$ cat src/rtl/periph_bus_pkg.sv
// rtl/periph_bus_pkg.sv - shared state encoding and constants for periph_bus_arbiter
package periph_bus_pkg;

  localparam int DATA_W = 32;
  localparam logic [DATA_W-1:0] ERR_RDATA = 32'hDEAD_BEEF;

  typedef enum logic [1:0] {
    IDLE = 2'd0,
    XFER = 2'd1,
    RESP = 2'd2
  } arb_state_t;

endpackage

$ cat src/rtl/rr_arbiter.sv
// rtl/rr_arbiter.sv - combinational round-robin pick starting at a priority pointer
module rr_arbiter #(
  parameter int N  = 2,
  parameter int IW = (N > 1) ? $clog2(N) : 1
) (
  input  logic [N-1:0]  req,
  input  logic [IW-1:0] ptr,
  output logic [IW-1:0] winner,
  output logic          valid
);

  // Scan from farthest to nearest so the requester closest to ptr is written last and wins.
  always_comb begin
    int idx;
    idx    = 0;
    winner = '0;
    valid  = 1'b0;
    for (int i = N - 1; i >= 0; i--) begin
      idx = int'(ptr) + i;
      if (idx >= N) idx = idx - N;
      if (req[idx]) begin
        winner = IW'(idx);
        valid  = 1'b1;
      end
    end
  end

endmodule

$ cat src/rtl/periph_bus_arbiter.sv
// rtl/periph_bus_arbiter.sv - round-robin arbiter sharing one peripheral slave port
// Define PERIPH_ARB_TIMEOUT_EN to add the XFER watchdog and o_M_ERR.
module periph_bus_arbiter
  import periph_bus_pkg::*;
#(
  parameter int NUM_MASTERS    = 2,
  parameter int NUM_SLAVES     = 4,
  parameter int SEL_LSB        = 8,
  parameter int TIMEOUT_CYCLES = 15
) (
  input  logic                           i_CLK,
  input  logic                           i_RST,
  input  logic [NUM_MASTERS-1:0]         i_M_REQ,
  input  logic [NUM_MASTERS-1:0]         i_M_WE,
  input  logic [32*NUM_MASTERS-1:0]      i_M_ADDR,
  input  logic [32*NUM_MASTERS-1:0]      i_M_WDATA,
  output logic [NUM_MASTERS-1:0]         o_M_GNT,
  output logic [DATA_W-1:0]              o_M_RDATA,
  output logic                           o_M_ERR,
  output logic                           o_S_REQ,
  output logic [NUM_SLAVES-1:0]          o_S_CE,
  output logic                           o_S_WE,
  output logic [DATA_W-1:0]              o_S_WDATA,
  input  logic [NUM_SLAVES-1:0]          i_S_GNT,
  input  logic [32*NUM_SLAVES-1:0]       i_S_RDATA
);

  localparam int MW = (NUM_MASTERS > 1) ? $clog2(NUM_MASTERS) : 1;
  localparam int SW = (NUM_SLAVES > 1) ? $clog2(NUM_SLAVES) : 1;

  arb_state_t        state_q, state_d;
  logic [MW-1:0]     owner_q, ptr_q, win;
  logic              win_valid;
  logic [SW-1:0]     sel_q;
  logic [DATA_W-1:0] rdata_q;
  logic              owner_req, slave_gnt, timeout_hit;

  logic [SW-1:0]     m_sel   [NUM_MASTERS];
  logic [DATA_W-1:0] m_wdata [NUM_MASTERS];
  logic [DATA_W-1:0] s_rdata [NUM_SLAVES];
  logic              unused_addr;

  for (genvar g = 0; g < NUM_MASTERS; g++) begin : g_mst
    assign m_sel[g]   = i_M_ADDR[32*g+SEL_LSB +: SW];
    assign m_wdata[g] = i_M_WDATA[32*g +: 32];
  end
  for (genvar g = 0; g < NUM_SLAVES; g++) begin : g_slv
    assign s_rdata[g] = i_S_RDATA[32*g +: 32];
  end
  assign unused_addr = ^i_M_ADDR;

  rr_arbiter #(.N(NUM_MASTERS), .IW(MW)) u_rr (
    .req    (i_M_REQ),
    .ptr    (ptr_q),
    .winner (win),
    .valid  (win_valid)
  );

  assign owner_req = i_M_REQ[owner_q];
  assign slave_gnt = i_S_GNT[sel_q];

`ifdef PERIPH_ARB_TIMEOUT_EN
  logic [7:0] wdt_q;
  logic       err_q;

  assign timeout_hit = (wdt_q == 8'(TIMEOUT_CYCLES - 1));
  assign o_M_ERR     = (state_q == RESP) && err_q;

  always_ff @(posedge i_CLK or posedge i_RST) begin
    if (i_RST) begin
      wdt_q <= '0;
      err_q <= 1'b0;
    end else if (state_q == XFER) begin
      wdt_q <= wdt_q + 8'd1;
      err_q <= owner_req && !slave_gnt && timeout_hit;
    end else begin
      wdt_q <= '0;
    end
  end
`else
  logic [7:0] unused_timeout;

  assign unused_timeout = 8'(TIMEOUT_CYCLES);
  assign timeout_hit    = 1'b0;
  assign o_M_ERR        = 1'b0;
`endif

  always_ff @(posedge i_CLK or posedge i_RST) begin
    if (i_RST) state_q <= IDLE;
    else       state_q <= state_d;
  end

  always_ff @(posedge i_CLK or posedge i_RST) begin
    if (i_RST) begin
      owner_q <= '0;
      ptr_q   <= '0;
      sel_q   <= '0;
      rdata_q <= '0;
    end else begin
      case (state_q)
        IDLE: if (win_valid) begin
          owner_q <= win;
          sel_q   <= m_sel[win];
        end
        XFER: if (owner_req) begin
          if (slave_gnt)        rdata_q <= s_rdata[sel_q];
          else if (timeout_hit) rdata_q <= ERR_RDATA;
        end
        RESP: ptr_q <= (owner_q == MW'(NUM_MASTERS - 1)) ? '0 : owner_q + 1'b1;
        default: ;
      endcase
    end
  end

  always_comb begin
    state_d   = state_q;
    o_M_GNT   = '0;
    o_M_RDATA = '0;
    o_S_REQ   = 1'b0;
    o_S_CE    = '0;
    o_S_WE    = 1'b0;
    o_S_WDATA = '0;
    case (state_q)
      IDLE: if (win_valid) state_d = XFER;
      XFER: begin
        o_S_REQ       = owner_req;
        o_S_CE[sel_q] = owner_req;
        o_S_WE        = i_M_WE[owner_q];
        o_S_WDATA     = m_wdata[owner_q];
        // A master withdrawing its request abandons the transfer before any grant.
        if (!owner_req)                    state_d = IDLE;
        else if (slave_gnt || timeout_hit) state_d = RESP;
      end
      RESP: begin
        o_M_GNT[owner_q] = 1'b1;
        o_M_RDATA        = rdata_q;
        state_d          = IDLE;
      end
      default: state_d = IDLE;
    endcase
  end

endmodule
$ cat config.mk
export PLATFORM = ihp-sg13g2
export DESIGN_NAME = periph_bus_arbiter
export DESIGN_NICKNAME = d
export VERILOG_FILES = /design/src/rtl/periph_bus_pkg.sv /design/src/rtl/rr_arbiter.sv /design/src/rtl/periph_bus_arbiter.sv
export SDC_FILE = /design/constraint.sdc
export NUM_CORES = 1
export LEC_CHECK = 0
export BUFFER_PORTS_ARGS = -buffer_cell sg13g2_buf_2
export CAP_MARGIN = 20
export CORE_ASPECT_RATIO = 0.8
export CORE_MARGIN = 35
export CORE_UTILIZATION = 36
export DETAILED_ROUTE_END_ITERATION = 10
export PLACE_DENSITY = 0.91
export SYNTH_ARGS = -nofsm -noshare
export SYNTH_HDL_FRONTEND = slang
export SYNTH_HIERARCHICAL = 1
export SYNTH_SLANG_ARGS = --single-unit
$ cat constraint.sdc
create_clock -name i_CLK -period 1.4 [get_ports i_CLK]
set_clock_uncertainty 0.15 [all_clocks]
set_input_delay 0.42 -clock i_CLK [delete_from_list [all_inputs] [get_ports i_CLK]]
set_output_delay 0.42 -clock i_CLK [all_outputs]
set_load 0.005 [all_outputs]
==> flow_summary.toml, run 1 <==
[run_status]
status = "finished, violations left"
violations = "setup timing"

[timing]
rsz0062_at_grt = "true"
fin_setup_tns_ns = -2.15
drv_fanout = 0
max_freq_ghz = 0.656
slew_violations = 0
finalHoldWorstSlack_ns = 0.164
setup_viol = 68
post-route-period-util_pct = 109
relSlewSlack_pct = 91.9
period_minus_slack_ns = 1.52
setup_slack_ns = -0.124
worstMarginPinSlew_ns = 0.204
hold_violations = 0

[global_routing]
first_global_vias = 3633
grt_max_degree = 9
grt_first_pass_wirelength_mm = 34.1
grtUsageTotal_pct = 8.49
overflow = 0
antenna_found_initial = 0

[logic_synthesis]
synth_seq_cells = 38
synthesis.nets = 561
ys_warn_count = 4
yosysSeqAreaShare_pct = 33.5
syn_avg_cell_area_um2 = 18.8
syn_area_mm2 = 0.00556
synth_cells = 295
ys_types = 20

[floorplan]
die_w_um = 209
num_rows = 28
nWellTaps = 0
die-area_mm2 = 0.0378
core_mm2 = 0.0147
die_height_um = 181
top_level_ports = 339
start_util_pct = 37.8

[job]
max-cap-violations = 0

[power_and_ir_drop]
p_per_area_mw_per_mm2 = 859
leakagePower_nw = 422
swShare_pct = 28.3
p_clk_share_pct = 9.2
ir_drop_mv = 10.7
intPower_mw = 5.92
pwr-share-seq_pct = 29.9
pwr-share-comb_pct = 60.9
p_sw_mw = 2.34

[clocking]
htree_levels = 3
root_buffer = "buf_8"
cts_tree = "built"
clk_latency_ns = 0.17
cts_buffer_depth = 2
cts-buffers-inserted = 9
clkSinkCount = 38
path_clk_slew_ns = 0.03

[finish]
area_delta_synth_final_pct = 73.2
diodes = 0
layout_common_cells = "buf_2, mux2_1, and2_1, nand2b_1, dfrbpq_1"
fill_cells = 700
nets = 895
mostFrequentLayoutCell = "buf_2"
drive_above_1_share_pct = 62.6
utilization_pct = 65.5

[place]
place_ws_ns = -0.175
place_hpwl_mm = 22.2
io_buffers = 277
finalWeightedCongestion = 0.644

[detailed_routing]
drc_errors = 0
first_pass_iters = 4
drt_iter0_markers = 187
antenna_left = 0
via_per_inst = 5.67
vias = 3565
avgRoutedWirePerCell_um = 41.0
drt_wl_total_mm = 25.8

[setup_path]
crit_fanout = 5
critPathKind = "in -> out"
required_ns = 0.83
worstSetupStartpointType = "input port"
cp-end-kind = "output pin"
crit_arrival_ns = 0.95

[hold_path]
hp-class = "reg -> reg"
## worst paths after layout
check	startpoint	to	slack, ns	cells after the start
max in group asynchronous	i_RST	rdata_q[28]	0.46	4
setup / recovery	i_M_REQ[1]	o_S_REQ	-0.12	6
hold / removal	rdata_q[16]	rdata_q[16]	0.16	1
min in group asynchronous	i_RST	rdata_q[11]	0.36	2
setup reg to reg	sel_q[0]	rdata_q[29]	0.08	5
hold reg to reg	rdata_q[16]	rdata_q[16]	0.16	1
## power groups by stage
stage / Combinational [mW] / Clock (mW) / Sequential (mW)
after floorplan: 2.66 / 0 / 2.36
after global placement: 3.56 / 0 / 2.44
after detailed placement: 3.72 / 0 / 2.46
after CTS: 4.66 / 0.768 / 2.47
after global routing: 5.29 / 0.810 / 2.51
final: 5.03 / 0.760 / 2.47
## synthesized netlist by cell type (all sizes together)
cell type,count,area share (%)
nand2,34,4.4
or2,1,0.16
inv,6,0.59
nor2b,3,0.56
mux2,38,12
nor3,5,0.82
a21oi,33,5.4
nor2,2,0.26
nand3,1,0.16
buf,29,7.3
mux4,33,23
dfrbpq,38,34
tielo,1,0.13
and2,34,5.6
nand2b,36,5.9
nand3b,1,0.23
## logic make-up after synthesis
group                  count (synthesis)  synth area share (%)
muxes                                 71                  35.0
DFF                                   38                  33.5
other                                  1                 0.131
and+or+nand+nor                      117                  18.1
AOI/OAI and AO/OA                     33                  5.39
buffers and inverters                 35                  7.87
## state kept, by name, indices dropped and copies added (netlist names)
register,flops
ptr_q,1
rdata_q,32
sel_q,2
owner_q,1
state_q,2
## area by class of cell
cell class | instances | area [um2] | share of cell area (%)
clock inverter | 2 | 10.9 | 0.113
tie | 1 | 7.26 | 0.0754
timing repair buffer | 352 | 3970 | 41.3
sequential | 38 | 1870 | 19.4
multi-input combinational | 221 | 3510 | 36.5
clock buffer | 9 | 212 | 2.21
inverter | 6 | 36.3 | 0.377
## worst max-delay path, cell delays in order
cell and delay [ns]:
buf_8 0.05, mux2_1 0.12, nand2_2 0.14, buf_1 0.11, inv_2 0.04, buf_8 0.07
## repair_timing
item                       4_1_cts  5_1_grt
gates resized for setup        104       30
hold endpoints to repair         0        0
gates cloned                     0        0
setup endpoints to repair       72       75
pin swaps                        2       13
setup buffers                   14        3
hold buffers                     0        0
## through the flow
stage	power [mW]	std cells	area, um2
floorplan	5.02	295	5560
global placement	6.00	602	8240
detailed placement	6.18	602	8240
CTS	7.91	627	9350
global route	8.61	629	9620
finish	8.26	629	9620
## routing by layer
layer	GRT usage [%]	wire, um	vias to the layer above
Metal5	0	0	-
Metal1	-	-	1772
Metal3	11.2	9370	128
Metal2	23.8	15300	1665
Metal4	0.463	1120	0
Note: power is estimated with default switching activity, not from simulation.
==> run 2: changes to the inputs <==
ABC_AREA = 1   (was default)
CORE_UTILIZATION = 37   (was 36)
CTS_CLUSTER_SIZE = 8   (was default)
PLACE_DENSITY = 0.92   (was 0.91)
==> run 2 against run 1 <==
Against the previous run: the run still ends with setup timing unresolved; critical endpoint is now o_S_CE[1]; sequential power shrank 6%; via count is 23% higher; largest power group unchanged; power shrank 6.1%.
==> flow_summary.toml, run 2 <==
[detailed_routing]
avgRoutedWirePerCell_um = 31.6
drt_wl_total_mm = 26.0
drt_iter0_markers = 285
vias = 4378
drc_errors = 0
via_per_inst = 5.31
first_pass_iters = 4
dr_wl_metal4_um = 853
antenna_left = 0
wl_metal2_mm = 15.0
wl_metal3_mm = 10.2

[clocking]
path_clk_slew_ns = 0.03
clkSinkCount = 38
clk_latency_ns = 0.17
htree_levels = 3
cts_tree = "built"
cts_buffer_depth = 2
cts-buffers-inserted = 9
root_buffer = "buf_8"

[finish]
regMostFlops = "rdata_q"
reg.largest.list = "rdata_q x32, sel_q x2, state_q x2"
area_delta_synth_final_pct = 65.6
layout_common_cells = "buf_2, nand2_1, nand2_2"
fin_area_mm2 = 0.00977
nets = 1090
drive_above_1_share_pct = 55.2
mostFrequentLayoutCell = "buf_2"
largest_reg_flops = 32
diodes = 0

[logic_synthesis]
ys_warn_count = 4
synthesis.nets = 757
synth.largest_area_cell = "dfrbpq_1"
synthFlopType = "dfrbpq_1"
yosysSeqAreaShare_pct = 31.6
synthTopCellsByArea = "dfrbpq_1, nand2_1, a21oi_1, nor2b_1, a22oi_1"
synth_cells = 491
ys_types = 25
syn_area_mm2 = 0.00590
synth_seq_cells = 38
syn_avg_cell_area_um2 = 12.0
yosysMostFrequentCell = "nand2_1"
synth_top_area_share_pct = 31.6
synthTopCellsByCount = "nand2_1, a21oi_1, nor2b_1"

[place]
finalWeightedCongestion = 0.615
io_buffers = 277
place_area_mm2 = 0.00857
place_ws_ns = -0.0803
place_hpwl_mm = 22.1

[setup_path]
reg2reg_slack_ns = 0.01
critical-path-top-delay-family = "buffers and inverters"
path_buf_inv = 3
critPathKind = "in -> out"
r2r_end = "rdata_q[5]"
reg2reg_depth = 11
cp_slowest_stage_delay_ns = 0.11
cp-end-kind = "output pin"
cp_cell_sequence = "buf_8, nor2_2, nor3_2, inv_2, nor2b_1, buf_2"
crit_fanout = 5
r2r-start = "owner_q"
worstSetupStartpointType = "input port"
required_ns = 0.83
crit_arrival_ns = 0.87
slowest_stage = "nor3_2"

[timing]
setup_viol = 26
max_freq_ghz = 0.692
post-route-period-util_pct = 103
slew_violations = 0
relSlewSlack_pct = 91.0
hold_violations = 0
setup_slack_ns = -0.0447
period_minus_slack_ns = 1.44
worstMarginPinSlew_ns = 0.226
rsz0062_at_grt = "true"
drv_fanout = 0

[floorplan]
top_level_ports = 339
die_w_um = 211
core_mm2 = 0.0155
die_height_um = 183
die-area_mm2 = 0.0386
start_util_pct = 38.1
num_rows = 29
nWellTaps = 0

[global_routing]
grt_first_pass_wirelength_mm = 34.5
first_global_vias = 4312
grt_max_degree = 9
grtUsageTotal_pct = 8.23
overflow = 0
antenna_found_initial = 0

[run_status]
status = "finished, violations left"
violations = "setup timing"

[power_and_ir_drop]
p_per_area_mw_per_mm2 = 794
power.total_mw = 7.76
ir_drop_mv = 12.0
leakagePower_nw = 447

[hold_path]
min_to = "rdata_q[20]"
min_from = "rdata_q[20]"
hp-class = "reg -> reg"
min_path_cells = 2

[job]
max-cap-violations = 0
-- run 2: cell types whose count changed in the layout (fill, tap and decap cells not counted), moves of 9 or more --
cell      delta
nor2_2       +9
mux2_1      -38
nor2b_1     +44
nand2_2     +51
a22oi_1     +32
a21oi_1     +52
mux4_1      -33
nand2b_1    -31
buf_1       +15
a21oi_2     -16
nand2_1    +118
and2_1      -34
nor2b_2     +22
-- run 2: repair_timing --
item,in CTS,in global routing
cloned,0,0
setup buffers,12,4
gates resized for setup,50,88
hold buffers,0,0
pin swaps,4,14
setup endpoints to repair,62,97
-- run 2: how the worst max path moves through the flow --
stage,endpoint,start,slack (ns),cells past startpoint
2_1_floorplan,o_S_CE[2],i_M_REQ[0],0.06,4
3_3_place_gp,o_S_CE[3],i_M_REQ[0],-0.08,6
3_5_place_dp,o_S_CE[3],i_M_REQ[0],-0.08,6
4_1_cts,o_S_CE[0],i_M_REQ[0],-0.03,6
5_1_grt,o_S_WDATA[31],owner_q,-0.1,6
6_report,o_S_CE[1],i_M_REQ[1],-0.04,6
-- run 2: cell type report --
| cell class | count | area [um2] |
|---|---|---|
| inverter | 12 | 87.1 |
| multi-input combinational | 401 | 3750 |
| timing repair buffer | 361 | 3840 |
| sequential | 38 | 1870 |
| clock buffer | 9 | 212 |
| clock inverter | 2 | 10.9 |
| tie | 1 | 7.26 |
| fill | 827 | 5700 |
-- run 2: cell families after synthesis --
group / share of synthesized area [%]
buffers and inverters: 10.0
AO/OA/AOI/OAI: 17.3
AND/OR/NAND/NOR: 41.0
flip-flops: 31.6
other: 0.123
-- run 2: metal layers --
metal   GRT usage [%]  part of all wire [%]
Metal2           22.1                    57
Metal3           11.9                    39
Metal4              0                   3.3
Metal5              0                     0
-- run 2: stage by stage --
stage          util, %  cells  TNS [ns]  hold WS [ns]
3_5_place_dp      55.4    798     -1.48         0.126
5_1_grt           63.2    824     -3.28         0.157
3_3_place_gp      55.4    798     -1.24         0.122
2_1_floorplan        -    491         0         0.113
4_1_cts           59.5    821    -0.243         0.135
6_report          63.2    824    -0.315         0.136
-- run 2: power breakdown --
part | switching (mW) | internal [mW]
registers | 0.181 | 2.15
logic | 2.31 | 2.34
clock network | 0.305 | 0.476
total | 2.79 | 4.96
-- run 2: worst min-delay path, cell delays in order, from the launching register on --
cell,delay (ns)
dfrbpq_1,0.17
nand2_1,0.04
nand2_1,0.04
==> run 3: changes to the inputs <==
PLACE_DENSITY = 0.8   (was 0.92)
==> run 3 against run 2 <==
Against the previous run: the flow still finishes with violations (setup timing); via count up 3.5%; register-to-register slack got worse by 0.03 ns; critical path depth unchanged; first-iteration DRC count up 14%; cell area is 2.8% higher; non-clock buffer count grew 9; largest cell class unchanged.
==> flow_summary.toml, run 3 (synthesized netlist as in run 2, its figures left out) <==
[run_status]
status = "finished, violations left"
violations = "setup timing"

[timing]
max_freq_ghz = 0.685
hold_violations = 0
setup_viol = 32
period_minus_slack_ns = 1.46
setup_slack_ns = -0.0591
post-route-period-util_pct = 104
relSlewSlack_pct = 90.5
rsz0062_at_grt = "true"
drv_fanout = 0
fin_setup_tns_ns = -0.618
worstMarginPinSlew_ns = 0.237
slew_violations = 0

[setup_path]
crit_start = "i_M_REQ[0]"
r2r-start = "owner_q"
crit_path_frequent_cell = "buf_2"
worstSetupStartpointType = "input port"
cp_cell_sequence = "buf_2, nor2_1, nor3_2, inv_2, nor2b_2, buf_2"
cp-end-kind = "output pin"
crit_fanout = 5
critPathKind = "in -> out"
crit_arrival_ns = 0.89
slowest_stage = "nor3_2"
required_ns = 0.83
cp_slowest_stage_delay_ns = 0.11

[clocking]
cts_buffer_depth = 2
cts_tree = "built"
clk_latency_ns = 0.17
htree_levels = 3
cts-buffers-inserted = 9
postCtsHoldBufs = 0
root_buffer = "buf_8"
path_clk_slew_ns = 0.03
clkSinkCount = 38

[global_routing]
grt_first_pass_wirelength_mm = 36.0
busiest_layer = "Metal2"
antenna_found_initial = 0
grtUsageTotal_pct = 8.54
metal2_usage_pct = 24.6
first_global_vias = 4391
overflow = 0
grt_max_degree = 9
grt_use_metal4_pct = 0.190
grtUsagemetal3_pct = 10.9

[power_and_ir_drop]
leakagePower_nw = 431
p_sw_mw = 2.88
pwr-share-seq_pct = 28.8
ir_drop_mv = 14.7
intPower_mw = 5.25
pwr-share-comb_pct = 61.9
p_per_area_mw_per_mm2 = 809
swShare_pct = 35.4
p_clk_share_pct = 9.4

[floorplan]
die_height_um = 183
top_level_ports = 339
num_rows = 29
core_mm2 = 0.0155
die_w_um = 211
die-area_mm2 = 0.0386
nWellTaps = 0
start_util_pct = 38.1

[hold_path]
min_from = "rdata_q[25]"
hp-class = "reg -> reg"

[detailed_routing]
antenna_left = 0
first_pass_iters = 4
drc_errors = 0
via_per_inst = 5.44
drt_wl_total_mm = 26.8
avgRoutedWirePerCell_um = 32.2
drt_iter0_markers = 326
vias = 4532

[finish]
mostFrequentLayoutCell = "buf_2"
drive_above_1_share_pct = 56.2
regMostFlops = "rdata_q"
largest_reg_flops = 32
area_delta_synth_final_pct = 70.2
nets = 1099
layout_common_cells = "buf_2, nand2_1, nand2_2"
fill_cells = 815
diodes = 0
utilization_pct = 64.9
reg.largest.list = "rdata_q x32, sel_q x2, state_q x2"

[job]
max-cap-violations = 0

[place]
place_hpwl_mm = 22.4
io_buffers = 277
finalWeightedCongestion = 0.601
run 3: cell count changes in the layout (fill, tap and decap cells not counted), moves of 5 or more:
cell	previous run	this run
a21oi_1	52	36
nand2_1	142	147
buf_16	7	12
nand2_2	61	56
a21oi_2	17	33
run 3: final timing paths:
path	endpoint	slack [ns]	cells past startpoint
max	o_S_CE[1]	-0.06	6
min	rdata_q[25]	0.13	2
max reg2reg	state_q[0]	-0.02	13
min reg2reg	rdata_q[25]	0.13	2
max in group asynchronous	rdata_q[3]	0.41	4
min in group asynchronous	rdata_q[9]	0.32	2
run 3: what timing repair did:
item,CTS,global route
pin swaps,7,6
resized for setup,76,81
endpoints found under the setup margin,72,92
setup buffers,21,3
run 3: power groups by stage:
stage	Clock [mW]	Sequential, mW	Combinational (mW)
2_1_floorplan	0	2.24	2.32
3_3_place_gp	0	2.30	3.50
3_5_place_dp	0	2.32	3.62
4_1_cts	0.779	2.32	4.36
5_1_grt	0.827	2.37	5.45
6_report	0.761	2.34	5.03
run 3: layout make-up:
class	count	area (um2)	area share, %
flip-flops and latches	38	1870	18.6
repair buffers	370	4050	40.3
clock buffers	9	212	2.11
clock inverters	2	10.9	0.108
inverters	12	94.3	0.940
tie cells	1	7.26	0.0723
multi-input cells	401	3800	37.8
run 3: critical path, delay by kind of cell:
kind | cells | cell delay [ns]
simple gates | 3 | 0.22
buf+inv | 3 | 0.24
run 3: per-layer routing:
layer   up-vias  wire length, um
Metal2     2048            16300
Metal4        0             1240
Metal3      180             9280
Metal1     2304                -
Metal5        -                0
run 3: per-stage QoR:
step                      total power, mW  setup WS, ns  hold WS, ns  std cells  area (um2)
after global routing                 8.65        -0.126        0.147        833       10000
after floorplan                      4.57        0.0619        0.113        491        5900
after CTS                            7.46       -0.0302        0.134        831        9490
final                                8.12       -0.0591        0.133        833       10000
after global placement               5.80       -0.0308        0.122        800        8640
after detailed placement             5.94       -0.0493        0.125        800        8640
